===== src/rtl/uart_arb_pkg.sv =====
// uart_arb_pkg: shared state encoding and width helper for the UART transmit arbiter.
package uart_arb_pkg;

    typedef enum logic [1:0] {IDLE, ISSUE, WAIT_DONE} arb_state_t;

    // Index width that never collapses to zero bits, so a single requester still gets a 1-bit id.
    function automatic int id_w(input int n);
        return (n > 1) ? $clog2(n) : 1;
    endfunction

endpackage


===== src/rtl/rr_pick.sv =====
// rr_pick: combinational round-robin picker.
//   req_i  - request vector
//   last_i - index of the previous grant; scanning starts just after it
//   lock_i - restrict eligibility to the previous owner (last_i)
//   gnt_o  - one-hot grant, zero when nothing is eligible
//   idx_o  - encoded grant index (holds last_i when nothing is eligible)
module rr_pick
    import uart_arb_pkg::*;
#(
    parameter int N = 4
) (
    input  logic [N-1:0]         req_i,
    input  logic [id_w(N)-1:0]   last_i,
    input  logic                 lock_i,
    output logic [N-1:0]         gnt_o,
    output logic [id_w(N)-1:0]   idx_o
);

    localparam int W = id_w(N);

    logic [N-1:0] elig;
    logic [W-1:0] k;

    assign elig = lock_i ? (req_i & (N'(1) << last_i)) : req_i;

    // Scan from the farthest candidate down to the nearest, so the nearest eligible one wins.
    always_comb begin
        gnt_o = '0;
        idx_o = last_i;
        k     = '0;
        for (int i = N; i >= 1; i--) begin
            k = W'((int'(last_i) + i) % N);
            if (elig[k]) begin
                gnt_o = N'(1) << k;
                idx_o = k;
            end
        end
    end

endmodule


===== src/rtl/uart_tx_arbiter.sv =====
// uart_tx_arbiter: shares one UART transmitter among NUM_REQ byte requesters.
//   i_clk, i_rst          - clock, asynchronous active-high reset
//   i_req_valid/_byte/_last, o_req_ready - per-requester byte handshake
//   o_tx_dv, o_tx_byte, i_tx_active, i_tx_done - transmitter handshake
//   o_grant_id            - current/last owner
//   o_busy                - byte in flight or packet lock held
//   o_timeout             - one-cycle pulse when the watchdog aborts a byte
module uart_tx_arbiter
    import uart_arb_pkg::*;
#(
    parameter int NUM_REQ      = 4,
    parameter int TIMEOUT_CLKS = 4096,
    parameter int LOCK_PACKETS = 1
) (
    input  logic                        i_clk,
    input  logic                        i_rst,
    input  logic [NUM_REQ-1:0]          i_req_valid,
    input  logic [NUM_REQ*8-1:0]        i_req_byte,
    input  logic [NUM_REQ-1:0]          i_req_last,
    output logic [NUM_REQ-1:0]          o_req_ready,
    output logic                        o_tx_dv,
    output logic [7:0]                  o_tx_byte,
    input  logic                        i_tx_active,
    input  logic                        i_tx_done,
    output logic [id_w(NUM_REQ)-1:0]    o_grant_id,
    output logic                        o_busy,
    output logic                        o_timeout
);

    localparam int GW = id_w(NUM_REQ);
    localparam int WW = id_w(TIMEOUT_CLKS);

    arb_state_t    state_q, state_d;
    logic [7:0]    byte_q, byte_d;
    logic [GW-1:0] gid_q, gid_d;
    logic          lock_q, lock_d;
    logic [WW-1:0] wd_q, wd_d;
    logic          to_q, to_d;

    logic [NUM_REQ-1:0] gnt;
    logic [GW-1:0]      idx;

    rr_pick #(.N(NUM_REQ)) u_pick (
        .req_i  (i_req_valid),
        .last_i (gid_q),
        .lock_i (lock_q),
        .gnt_o  (gnt),
        .idx_o  (idx)
    );

    always_ff @(posedge i_clk or posedge i_rst) begin
        if (i_rst) begin
            state_q <= IDLE;
            byte_q  <= '0;
            gid_q   <= GW'(NUM_REQ - 1);
            lock_q  <= 1'b0;
            wd_q    <= '0;
            to_q    <= 1'b0;
        end else begin
            state_q <= state_d;
            byte_q  <= byte_d;
            gid_q   <= gid_d;
            lock_q  <= lock_d;
            wd_q    <= wd_d;
            to_q    <= to_d;
        end
    end

    always_comb begin
        state_d     = state_q;
        byte_d      = byte_q;
        gid_d       = gid_q;
        lock_d      = lock_q;
        wd_d        = wd_q;
        to_d        = 1'b0;
        o_req_ready = '0;
        case (state_q)
            IDLE: begin
                if (!i_tx_active && |gnt) begin
                    o_req_ready = gnt;
                    byte_d      = i_req_byte[{idx, 3'b000} +: 8];
                    gid_d       = idx;
                    lock_d      = (LOCK_PACKETS != 0) && !i_req_last[idx];
                    state_d     = ISSUE;
                end
            end
            ISSUE: begin
                state_d = WAIT_DONE;
                wd_d    = '0;
            end
            WAIT_DONE: begin
                // done takes priority over a simultaneous watchdog expiry
                if (i_tx_done) begin
                    state_d = IDLE;
                end else if (wd_q == WW'(TIMEOUT_CLKS - 1)) begin
                    state_d = IDLE;
                    to_d    = 1'b1;
                    lock_d  = 1'b0;
                end else begin
                    wd_d = (&wd_q) ? wd_q : wd_q + 1'b1;
                end
            end
            default: state_d = IDLE;
        endcase
    end

    assign o_tx_dv    = (state_q == ISSUE);
    assign o_tx_byte  = byte_q;
    assign o_grant_id = gid_q;
    assign o_busy     = (state_q != IDLE) || lock_q;
    assign o_timeout  = to_q;

endmodule


===== config.mk =====
export PLATFORM = asap7
export DESIGN_NAME = uart_tx_arbiter
export DESIGN_NICKNAME = d
export VERILOG_FILES = /design/src/rtl/uart_arb_pkg.sv /design/src/rtl/rr_pick.sv /design/src/rtl/uart_tx_arbiter.sv
export SDC_FILE = /design/constraint.sdc
export NUM_CORES = 1
export LEC_CHECK = 0
export BUFFER_PORTS_ARGS = -buffer_cell BUFx4_ASAP7_75t_R
export CORE_MARGIN = 1.5
export CORE_UTILIZATION = 55
export CORNER = TC
export DETAILED_ROUTE_END_ITERATION = 7
export PLACE_DENSITY = 0.8
export SLEW_MARGIN = 20
export SYNTH_ARGS = -nofsm -noshare
export SYNTH_HDL_FRONTEND = slang
export SYNTH_HIERARCHICAL = 1
export SYNTH_MINIMUM_KEEP_SIZE = 0
export SYNTH_SLANG_ARGS = --single-unit

===== constraint.sdc =====
# times in ps, capacitances in fF
create_clock -name i_clk -period 1119 [get_ports i_clk]
set_input_delay 279.75 -clock i_clk [delete_from_list [all_inputs] [get_ports i_clk]]
set_output_delay 279.75 -clock i_clk [all_outputs]
set_load 3 [all_outputs]

# Word level (Yosys, flattened, before mapping)
# Index checks and enable logic that the tools add are counted.
op_classes:
  shifts: 6
  n_lt_le_gt_ge: 5
  n_reduce_logical: 14
  n_addsub: 5
  muxes: 36
  n_bitwise: 1
  eq_ne: 9
op_table:
  columns: ["operator", "count"]
  rows:
  - ["$mux 12", 3]
  - ["$shiftx 32x6->8", 1]
  - ["$mux 4", 7]
  - ["$pmux 12 s2", 1]
  - ["$shl 1x2->4 const A", 5]
  - ["$lt 2x3->1 const B", 5]
  - ["$mux 2", 7]
  - ["$add 12x1->12 const B", 1]
  - ["$eq 12x12->1 const B", 1]
  - ["$reduce_and 12->1", 1]
  - ["$mux 1", 11]
  - ["$bmux 1 s2", 5]
  - ["$ne 2x2->1 const B", 5]
  - ["$reduce_and 4->1", 2]
  - ["$pmux 2 s3", 1]
  - ["$reduce_bool 2->1", 3]
  - ["$add 2x1->2 const B", 2]
  - ["$add 2x2->2 const B", 2]
  - ["$and 4x4->4", 1]
  - ["$reduce_and 2->1", 2]
  - ["$reduce_or 4->1", 1]
  - ["$ne 3x3->1 const B", 1]
  - ["$eq 2x1->1 const B", 1]
  - ["$eq 2x2->1 const B", 1]
  - ["5 further kinds", 6]
word_totals:
  wordCells: 82
  regBits: 26
  input_bits: 44
  output_inout_bits: 17

# Depth between registers and ports, before layout
# Gate-level depths: netlist (run 1).
logic_depth:
  word_depth: 14
  ltp_mapped: 13
  mapped_depth_nobuf: 10

# Cells and area by module
# The synthesis (run 1) kept the hierarchy.
modules_own_cells:
  columns: ["module", "area_per_inst_um2", "seq_area_each_um2", "n_inst", "cells_per_inst"]
  rows:
  - ["uart_tx_arbiter", 27.600, 9.856, 1, 218]
  - ["rr_pick", 6.896, 0.000, 1, 63]

# Least setup slack after synthesis (run 1)
# Ideal clock, no wire load.
synth_timing:
  kind: "in2out"
  start: "input port i_req_valid[3]"
  end: "output port o_req_ready[0]"
  stages: 10
  arrival_ps: 572.6
  path_slack_ps: 266.7
  t_required_ps: 839.2
  cell_sequence: "AND2x2 > AO21x2 > AO22x2 > AO221x1 > AO32x1 > OR4x1 > AND4x1 > BUFx2 > BUFx2 > AND2x2"
synth_via:
  elab_chain_cells: 12
  elab_cells_between_ends: 18
  cone_classes: "15 x mux; 1 x bitwise; 2 x reduce/logical"
synth_lines:
  columns: ["element", "line_no", "text"]
  rows:
  - ["start: declaration", "uart_tx_arbiter.sv:17", "input logic [NUM_REQ-1:0] i_req_valid,"]
  - ["$and 4x4->4", "rr_pick.sv:24", "assign elig = lock_i ? (req_i & (N'(1) << last_i)) : req_i;"]
  - ["$mux 4 *", "rr_pick.sv:24", null]
  - ["$bmux 1 s2", "rr_pick.sv:33", "if (elig[k]) begin"]
  - ["$mux 1 (implied by the code)", "rr_pick.sv:33", null]
  - ["$mux 4 (3 in series)", "rr_pick.sv:33", null]
  - ["$mux 4 *", "rr_pick.sv:33", null]
  - ["via gnt[3]", "uart_tx_arbiter.sv:40", "logic [NUM_REQ-1:0] gnt;"]
  - ["$reduce_or 4->1 *", "uart_tx_arbiter.sv:79", "if (!i_tx_active && |gnt) begin"]
  - ["$logic_and 1x1->1 *", "uart_tx_arbiter.sv:79", null]
  - ["$mux 4 *", "uart_tx_arbiter.sv:79", null]
  - ["$mux 4 *", "uart_tx_arbiter.sv:77", "case (state_q)"]
  - ["end: declaration", "uart_tx_arbiter.sv:20", "output logic [NUM_REQ-1:0] o_req_ready,"]
# The timed path passes the listed nets; every way through them passes the cells marked *. The select of a mux whose other input is x is not followed.

# Worst setup path after layout (run 1)
layout_timing:
  start: "input port i_req_valid[1]"
  end: "output port o_req_ready[2]"
# The elaborated chain is that of the path after synthesis.

==> impl_metrics.env, run 1 <==
export IMPL_status="finished, final reports clean"
export IMPL_layout_area_overhead_vs_synth_pct=21.6
export IMPL_ratio_of_cells_with_drive_above_1_in_the_final_layout_pct=41.0
export IMPL_insertion_delay_ps=53
export IMPL_htree_levels=1
export IMPL_power_density_nw_per_um2=5740
export IMPL_detail_route_iter0_violations=72
export IMPL_clock_buffers_created_by_tritoncts=3
export IMPL_synthArstFlopShare_pct=100
export IMPL_rows=28
export IMPL_synthesis_instances=281
export IMPL_timing_worst_setup_path_type="input port to output pin"
export IMPL_startpoint_types="input port"
export IMPL_clkTransAtPathRegs_ps=49
export IMPL_drc_violation_count_after_routing=0
export IMPL_placedCellCount=406
export IMPL_post_route_min_period_ps=861
export IMPL_worst_path_largest_cell_delay_ps=41
export IMPL_max_slew_headroom_at_the_worst_pin_pct=55.0
export IMPL_yosysSeqAreaShare_pct=28.6
export IMPL_post_drt_wl_per_cell_um=1.73
export IMPL_vias=2823
export IMPL_cts_resized_gates=0
export IMPL_grt_pass1_vias=2469
export IMPL_design_core_area_um2=59.6
export IMPL_portBuffers=60
export IMPL_holdPathStages=1
export IMPL_timing_critical_path_required_ps=839
export IMPL_initial_utilization_pct=57.9
export IMPL_grt_total_ovfl=0
export IMPL_slowest_stage="AO22x2"
export IMPL_count_of_inserted_antenna_diode_cells=0
export IMPL_worst_path_max_fanout=7
export IMPL_report_power_total_uw=241
export IMPL_finalWirelength_um=708
export IMPL_top_usage_layer="M2"
export IMPL_cts_tree="built"
export IMPL_timing_max_cap_violations=0
export IMPL_route_detailed_vias_per_inst=6.89
export IMPL_slew_violations=0
export IMPL_fin_crit_sh_pct=76.9
export IMPL_ir_worst_vdd_uv=1520
export IMPL_cts_root_buffer="BUFx2"
export IMPL_tightest_slew_ps=144
export IMPL_grt_m4_usage_pct=4.16
export IMPL_ios=61
export IMPL_net_count_final=399
export IMPL_timing_clock_skew_ps=7.67
export IMPL_globalRoutem3Util_pct=12.2
export IMPL_hpwlAfterDp_um=552
export IMPL_reg2regPathDepth=11
export IMPL_layout_common_cells="BUFx4, INVx1, NAND2x1, DFFASRHQNx1, TIEHIx1"
export IMPL_final_hold_violation_count=0
export IMPL_setup_tns_final_ps=0
export IMPL_drt_pass1_iterations=4
export IMPL_largest_net_degree_at_the_start_of_global_routing=35
export IMPL_total_leakage_power_uw=0.0308
export IMPL_critical_path_arrival_ps=581
export IMPL_layout_commonest_cell="BUFx4"
export IMPL_synth_main_ff_cell="DFFASRHQNx1"
export IMPL_global_placer_s_final_weighted_congestion=0.629
export IMPL_chipWidth_um=10.9
export IMPL_cts_root_to_sink_buffers=2
export IMPL_ys_warn_count=33
export IMPL_rsz0062_at_grt="false"
export IMPL_fp_dieArea_um2=119
export IMPL_max_freq_mhz=1160
export IMPL_crit_path_end_kind="output pin"
export IMPL_ant_nets=0
export IMPL_layout_cells_non_filler=410
export IMPL_grt_first_pass_wirelength_mm=1.12
export IMPL_worstHoldPathType="register to register"
export IMPL_gr_usage_m2_pct=15.4
export IMPL_postCtsSetupRepairBufs=0
export IMPL_syn_area_um2=34.5
export IMPL_cts_sinks=26
export IMPL_ctsHoldBuffers=0
export IMPL_synth_seq_cells=26
export IMPL_synth_cell_types=44
export IMPL_die_y_um=10.9
export IMPL_gr_usage_all_layers_pct=6.85
export IMPL_synth_avg_cell_area_um2=0.123
export IMPL_crit_path_cell_trace="BUFx4, AND2x2, AO21x1, AO22x2, AO221x1, AO32x1, OR4x1, AND4x1, AND2x2, BUFx4"
export IMPL_finalSetupViolCount=0
## cells by family after synthesis
| group | after synthesis | synth area share (%) |
|---|---|---|
| and+or+nand+nor | 91 | 25.2 |
| AOI/OAI and AO/OA | 89 | 33.1 |
| buffers and inverters | 73 | 12.6 |
| DFF | 26 | 28.6 |
| xor gates and xnor gates | 1 | 0.465 |
| other | 1 | 0.127 |
## metrics by stage
stage	setup slack [ps]	util [%]	instance area (µm²)	hold slack, ps
2_1_floorplan	267	-	35.6	57.9
3_3_place_gp	265	69.9	41.7	60.7
3_5_place_dp	261	69.9	41.7	61.4
4_1_cts	260	70.4	42.0	59.6
5_1_grt	252	70.4	42.0	62.1
6_report	258	70.4	42.0	59.9
## flip-flops by register name, indices dropped and copies added (netlist names)
name,cells
wd_q,12
state_q,2
o_grant_id,2
o_timeout,1
lock_q,1
o_tx_byte,8
## critical path, delay by kind of cell
family	cells	cell delay (ps)
compound gates	4	137
buf+inv	2	54
simple gates	4	108
## cell usage after synthesis, types with 2 or more instances
library cell / number / area share (%)
AND2x2: 13 / 3.3
AND3x1: 7 / 1.8
AND4x1: 4 / 1.2
AO21x1: 5 / 1.3
AO21x2: 2 / 0.59
AO221x1: 3 / 1.3
AO221x2: 3 / 1.4
AO222x2: 6 / 3.0
AO32x1: 10 / 3.4
AOI21x1: 4 / 1.4
AOI221x1: 4 / 2.4
AOI22x1: 4 / 1.7
BUFx2: 11 / 2.3
BUFx4f: 3 / 1.0
BUFx6f: 3 / 1.3
DFFASRHQNx1: 26 / 29
INVx1: 52 / 6.6
INVx2: 2 / 0.34
NAND2x1: 31 / 7.9
NOR2x1: 6 / 1.5
NOR2x2: 3 / 1.3
OA211x2: 19 / 6.4
OA21x2: 13 / 3.8
OAI21x1: 10 / 3.4
OR2x2: 6 / 1.5
OR3x1: 10 / 2.5
OR3x2: 2 / 0.59
OR4x1: 3 / 0.89
## per-layer routing
metal / routed length, µm / part of all wire [%] / vias to the layer above
M7: 0 / 0 / -
M6: 0 / 0 / 0
M5: 22 / 3.1 / 0
M4: 119 / 17 / 22
M3: 317 / 45 / 214
M2: 249 / 35 / 1482
M1: - / - / 1105
## layout make-up
cell class | count | area, µm²
tie | 26 | 1.14
clock inverter | 1 | 0.0729
fill | 348 | 17.6
sequential | 26 | 9.86
clock buffer | 3 | 0.219
tap | 56 | 1.63
inverter | 55 | 2.48
multi-input combinational | 181 | 20.3
timing repair buffer | 62 | 6.30
## path summary, 6_finish.rpt
check	start	end	slack [ps]
worst max-delay path	i_req_valid[1]	o_req_ready[2]	258
worst min-delay path	wd_q[7]	wd_q[7]	60
worst max register to register	o_grant_id[0]	lock_q	629
worst min register to register	wd_q[7]	wd_q[7]	60
max in group asynchronous	i_rst	o_grant_id[1]	806
min in group asynchronous	i_rst	wd_q[4]	256
## where the power goes
part / total, µW / internal (µW) / switching [µW] / leakage, µW
sequential: 39.6 / 33.8 / 5.86 / 0.00423
clock: 11.7 / 3.18 / 8.52 / 0.000281
combinational: 190 / 90.0 / 99.7 / 0.0263
No activity file was read; power rests on OpenSTA's default activity.
==> run 2: changes to the inputs <==
--- a/config.mk
+++ b/config.mk
@@ -5,12 +5,13 @@
 export SDC_FILE = /design/constraint.sdc
 export NUM_CORES = 1
 export LEC_CHECK = 0
+export ABC_AREA = 1
 export BUFFER_PORTS_ARGS = -buffer_cell BUFx4_ASAP7_75t_R
 export CORE_MARGIN = 1.5
-export CORE_UTILIZATION = 55
+export CORE_UTILIZATION = 51
 export CORNER = TC
 export DETAILED_ROUTE_END_ITERATION = 7
-export PLACE_DENSITY = 0.8
+export PLACE_DENSITY = 0.77
 export SLEW_MARGIN = 20
 export SYNTH_ARGS = -nofsm -noshare
 export SYNTH_HDL_FRONTEND = slang
==> constraint.sdc (replaced) <==
# times in ps, capacitances in fF
create_clock -name i_clk -period 759 [get_ports i_clk]
set_input_delay 189.75 -clock i_clk [delete_from_list [all_inputs] [get_ports i_clk]]
set_output_delay 189.75 -clock i_clk [all_outputs]
set_load 3 [all_outputs]
==> impl_metrics.env, run 2 <==
export IMPL_global_placer_s_final_weighted_congestion=0.552
export IMPL_htree_levels=1
export IMPL_post_synth_most_frequent_cells="NAND2x1, INVx1, NOR2x1"
export IMPL_cts_tree="built"
export IMPL_layout_common_cells="NAND2x1, BUFx4, INVx1, NOR2x1"
export IMPL_cts_sinks=26
export IMPL_timing_max_cap_violations=0
export IMPL_worst_path_max_fanout=5
export IMPL_synth_cell_types=31
export IMPL_pwr_share_clk_pct=4.4
export IMPL_fp_dieArea_um2=137
export IMPL_portBuffers=60
export IMPL_tightest_slew_ps=160
export IMPL_ys_warn_count=33
export IMPL_synth_avg_cell_area_um2=0.120
export IMPL_grt_first_pass_wirelength_mm=1.26
export IMPL_cts_root_buffer="BUFx2"
export IMPL_timing_clock_skew_ps=6.13
export IMPL_fillerInstances=422
export IMPL_grt_m4_usage_pct=2.28
export IMPL_net_count_final=451
export IMPL_ant_nets=0
export IMPL_crit_path_end_kind="output pin"
export IMPL_total_switching_power_uw=226
export IMPL_drc_violation_count_after_routing=0
export IMPL_post_route_min_period_ps=644
export IMPL_globalRoutem3Util_pct=14.0
export IMPL_finalWirelength_um=772
export IMPL_hold_ws_ps=55.8
export IMPL_fin_crit_sh_pct=84.9
export IMPL_seqCellArea_um2=9.86
export IMPL_design_core_area_um2=72.8
export IMPL_ir_worst_vdd_uv=2280
export IMPL_largest_register_ff_count=12
export IMPL_ratio_of_cells_with_drive_above_1_in_the_final_layout_pct=28.8
export IMPL_power_combinational_fraction_pct=80.1
export IMPL_yosysSeqAreaShare_pct=25.5
export IMPL_insertion_delay_ps=54
export IMPL_gr_usage_m2_pct=15.0
export IMPL_timing_critical_path_required_ps=569
export IMPL_layout_area_overhead_vs_synth_pct=21.7
export IMPL_die_y_um=11.7
export IMPL_critical_path_arrival_ps=454
export IMPL_register_name_with_the_most_flops="wd_q"
export IMPL_rows=31
export IMPL_synth_seq_cells=26
export IMPL_multi_input_logic_area_um2=24.8
export IMPL_layout_cells_non_filler=468
export IMPL_synthArstFlopShare_pct=100
export IMPL_post_drt_wl_per_cell_um=1.65
export IMPL_startpoint_types="input port"
export IMPL_slew_violations=0
export IMPL_initial_utilization_pct=53.2
export IMPL_cts_root_to_sink_buffers=2
export IMPL_finalSetupViolCount=0
export IMPL_power_switching_fraction_pct=54.6
export IMPL_detail_route_iter0_violations=60
export IMPL_power_density_nw_per_um2=8780
export IMPL_ctsHoldBuffers=0
export IMPL_setup_tns_final_ps=0
export IMPL_power_frac_seq_pct=15.5
export IMPL_final_util_pct=64.7
export IMPL_final_hold_violation_count=0
export IMPL_max_freq_mhz=1550
export IMPL_total_leakage_power_uw=0.0340
export IMPL_synthesis_instances=323
export IMPL_rsz0062_at_grt="false"
export IMPL_synth_largest_type_area_fraction_pct=25.5
export IMPL_postCtsSetupRepairBufs=0
export IMPL_grt_total_ovfl=0
export IMPL_worstHoldPathType="register to register"
export IMPL_clock_buffers_created_by_tritoncts=3
export IMPL_ios=61
export IMPL_synth_top_cell_by_area="DFFASRHQNx1"
export IMPL_grt_pass1_vias=2785
export IMPL_hpwlAfterDp_um=645
export IMPL_route_detailed_vias_per_inst=6.19
export IMPL_drt_pass1_iterations=2
export IMPL_largest_net_degree_at_the_start_of_global_routing=27
export IMPL_max_slew_headroom_at_the_worst_pin_pct=50.1
export IMPL_top_usage_layer="M2"
export IMPL_synthTopCellsByArea="DFFASRHQNx1, NAND2x1, NOR2x1"
export IMPL_vias=2897
export IMPL_status="finished, final reports clean"
export IMPL_internal_power_uw=188
export IMPL_yosys_cell_count_top_type="NAND2x1"
export IMPL_cts_resized_gates=0
export IMPL_placedCellCount=464
export IMPL_syn_area_um2=38.7
export IMPL_report_power_total_uw=413
export IMPL_count_of_inserted_antenna_diode_cells=0
export IMPL_chipWidth_um=11.7
export IMPL_clkTransAtPathRegs_ps=46
export IMPL_gr_usage_all_layers_pct=6.99
export IMPL_timing_worst_setup_path_type="input port to output pin"
export IMPL_synth_main_ff_cell="DFFASRHQNx1"
==> run 2: final timing paths <==
check	endpoint	from	slack, ps	cells past startpoint
max	o_req_ready[3]	i_req_valid[3]	115	11
max reg2reg	o_tx_byte[1]	o_grant_id[0]	274	12
min	o_tx_byte[3]	o_tx_byte[3]	56	1
max in group asynchronous	o_grant_id[0]	i_rst	540	3
min in group asynchronous	wd_q[6]	i_rst	166	3
min reg2reg	o_tx_byte[3]	o_tx_byte[3]	56	1
==> run 2: logic make-up after synthesis <==
group | synth area share [%]
compound gates | 22.6
xor+xnor | 0.452
buf+inv | 10.3
flops | 25.5
other cells | 0.113
simple gates | 41.1
==> run 2: area by class of cell <==
type	instances	area share, %
repair buffers	62	13.4
clock inverters	1	0.155
clock buffers	3	0.465
inverters	57	6.10
tie cells	26	2.42
well taps	62	3.84
flip-flops and latches	26	20.9
multi-input cells	231	52.7
==> run 2: routing by layer <==
metal,routed length (µm),vias up
M2,283,1535
M3,365,157
M5,52,0
M6,0,0
M4,70,40
M7,0,-
M1,-,1165
==> run 2: stage by stage <==
stage / instance area (µm²) / worst slack (ps)
5_1_grt: 47.1 / 100
2_1_floorplan: 39.8 / 177
4_1_cts: 47.1 / 115
3_5_place_dp: 46.8 / 116
3_3_place_gp: 46.8 / 122
6_report: 47.1 / 115
==> run 2: critical path: stages <==
cell and delay, ps:
BUFx4 23, INVx1 14, NOR2x2 18, NAND2x1 25, NAND2x2 28, NOR3x1 22
NOR2x1 15, OAI21x1 13, OR4x1 54, AND3x1 23, BUFx4 28
==> run 2: power by group through the flow <==
stage	clock network (µW)	logic [µW]	registers, µW
final	18.1	331	64.2
after global routing	19.5	348	65.2
after CTS	18.6	333	64.2
after detailed placement	0	333	65.5
after global placement	0	330	65.2
after floorplan	0	296	64.0
==> run 3: changes to the inputs <==
==> constraint.sdc (replaced) <==
# times in ps, capacitances in fF
create_clock -name i_clk -period 540 [get_ports i_clk]
set_input_delay 135 -clock i_clk [delete_from_list [all_inputs] [get_ports i_clk]]
set_output_delay 135 -clock i_clk [all_outputs]
set_load 3 [all_outputs]
==> impl_metrics.env, run 3 (synthesis results as in run 2) <==
export IMPL_global_placer_s_final_weighted_congestion=0.548
export IMPL_max_freq_mhz=1920
export IMPL_drt_pass1_iterations=3
export IMPL_cpLargestDelayFamily="simple AND/OR/NAND/NOR gates"
export IMPL_clkTransAtPathRegs_ps=46
export IMPL_timing_worst_setup_path_type="input port to output pin"
export IMPL_net_count_final=457
export IMPL_fillerInstances=431
export IMPL_cts_sinks=26
export IMPL_fp_dieArea_um2=137
export IMPL_slew_violations=0
export IMPL_final_hold_violation_count=0
export IMPL_count_of_inserted_antenna_diode_cells=0
export IMPL_design_core_area_um2=72.8
export IMPL_timing_max_cap_violations=0
export IMPL_die_y_um=11.7
export IMPL_rows=31
export IMPL_cts_tree="built"
export IMPL_cp_startpoint="i_req_valid[3]"
export IMPL_timing_reg2reg_setup_slack_ps=96
export IMPL_tightest_slew_ps=175
export IMPL_ratio_of_cells_with_drive_above_1_in_the_final_layout_pct=30.6
export IMPL_layout_common_cells="NAND2x1, BUFx4, INVx1, NOR2x1"
export IMPL_clock_buffers_created_by_tritoncts=3
export IMPL_crit_path_cell_trace="BUFx4, INVx1, NOR2x2, NAND2x1, NAND2x2, NOR3x1, NOR2x1, OAI21x1, OR4x1, AND3x1, BUFx4"
export IMPL_crit_top_cell="BUFx4"
export IMPL_vias=2915
export IMPL_layout_cells_non_filler=474
export IMPL_crit_path_end_kind="output pin"
export IMPL_startpoint_types="input port"
export IMPL_power_density_nw_per_um2=12400
export IMPL_cts_root_buffer="BUFx2"
export IMPL_ios=61
export IMPL_setup_tns_final_ps=0
export IMPL_initial_utilization_pct=53.2
export IMPL_holdPathStages=1
export IMPL_cp_num_buf_inv=3
export IMPL_slowest_stage="OR4x1"
export IMPL_rsz0062_at_grt="false"
export IMPL_register_name_with_the_most_flops="wd_q"
export IMPL_drc_violation_count_after_routing=0
export IMPL_hpwlAfterDp_um=644
export IMPL_largest_net_degree_at_the_start_of_global_routing=26
export IMPL_detail_route_iter0_violations=44
export IMPL_ir_worst_vdd_uv=3320
export IMPL_fin_crit_sh_pct=96.6
export IMPL_critical_path_arrival_ps=387
export IMPL_worstHoldEndpoint="o_tx_byte[5]"
export IMPL_final_util_pct=65.6
export IMPL_gr_usage_all_layers_pct=6.99
export IMPL_worst_path_largest_cell_delay_ps=48
export IMPL_largest_register_ff_count=12
export IMPL_total_leakage_power_uw=0.0349
export IMPL_worst_r2r_startpoint="o_grant_id[0]"
export IMPL_report_power_total_uw=594
export IMPL_status="finished, final reports clean"
export IMPL_cts_root_to_sink_buffers=2
export IMPL_route_detailed_vias_per_inst=6.15
export IMPL_worst_path_max_fanout=4
export IMPL_grt_total_ovfl=0
export IMPL_finalSetupViolCount=0
export IMPL_htree_levels=1
export IMPL_chipWidth_um=11.7
export IMPL_finalWirelength_um=762
export IMPL_reg2regPathDepth=15
export IMPL_max_slew_headroom_at_the_worst_pin_pct=45.4
export IMPL_layout_area_overhead_vs_synth_pct=23.3
export IMPL_r2r_end="o_tx_byte[6]"
export IMPL_ant_nets=0
export IMPL_insertion_delay_ps=54
export IMPL_post_route_min_period_ps=522
export IMPL_worstHoldPathType="register to register"
export IMPL_portBuffers=60
export IMPL_timing_critical_path_required_ps=405
export IMPL_grt_pass1_vias=2815
export IMPL_timing_clock_skew_ps=7.36
export IMPL_grt_first_pass_wirelength_mm=1.27
export IMPL_min_from="o_tx_byte[5]"
export IMPL_placedCellCount=467
export IMPL_placement_cell_area_um2=47.1
export IMPL_post_route_cell_area_um2=47.7
export IMPL_post_drt_wl_per_cell_um=1.61
[run 3: where the power goes]
group | switching [µW] | total [µW] | leakage (µW) | internal [µW]
Clock | 18.6 | 25.2 | 0.000281 | 6.61
Sequential | 17.3 | 91.2 | 0.00412 | 73.9
Combinational | 285 | 478 | 0.0305 | 193
[run 3: per-layer routing]
metal | part of all wire [%] | vias to the layer above | GRT usage (%) | wire, µm
M1 | - | 1178 | - | -
M2 | 37 | 1554 | 15.4 | 283
M3 | 47 | 152 | 13.7 | 355
M4 | 10 | 31 | 2.48 | 78
M5 | 5.9 | 0 | 2.38 | 45
M6 | 0 | 0 | 0 | 0
M7 | 0 | - | 0 | 0
[run 3: through the flow]
stage | setup slack [ps] | hold WS, ps
after floorplan | 67.8 | 55.8
after global placement | 20.3 | 57.8
after detailed placement | 14.6 | 57.3
after CTS | 2.25 | 55.5
after global routing | 1.26 | 57.2
final | 18.3 | 55.6
[run 3: worst register-to-register path, stage by stage, from the launching register on]
cell,delay (ps)
DFFASRHQNx1,69
INVx2,18
BUFx6f,27
INVx11,11
NOR2x2,24
NAND2x2,18
NAND2x2,22
NOR3x1,21
NOR2x1,14
OAI21x1,12
OR4x1,48
BUFx3,26
NAND2x1,28
INVx2,52
NAND2x1,37
OAI22x1,17
[run 3: final cells by class]
class / instances / area, µm² / area share, %
inverter: 57 / 2.93 / 6.14
tie: 26 / 1.14 / 2.38
clock inverter: 1 / 0.0729 / 0.153
timing repair buffer: 68 / 6.88 / 14.4
sequential: 26 / 9.86 / 20.7
clock buffer: 3 / 0.219 / 0.458
tap: 62 / 1.81 / 3.79
multi-input combinational: 231 / 24.8 / 52.0
[run 3: worst max-delay path by stage]
| stage | to | cells past startpoint |
|---|---|---|
| 2_1_floorplan | o_req_ready[0] | 9 |
| 3_3_place_gp | o_req_ready[2] | 11 |
| 3_5_place_dp | o_req_ready[2] | 11 |
| 4_1_cts | o_req_ready[2] | 9 |
| 5_1_grt | o_req_ready[0] | 12 |
| 6_report | o_req_ready[2] | 11 |
[run 3: repair_timing]
| action | CTS | global route |
|---|---|---|
| pin swaps | 0 | 0 |
| endpoints found under the setup margin | 3 | 3 |
| hold buffers | 0 | 0 |
| setup buffers | 0 | 3 |
| hold endpoints to repair | 0 | 0 |
| gates resized for setup | 2 | 2 |
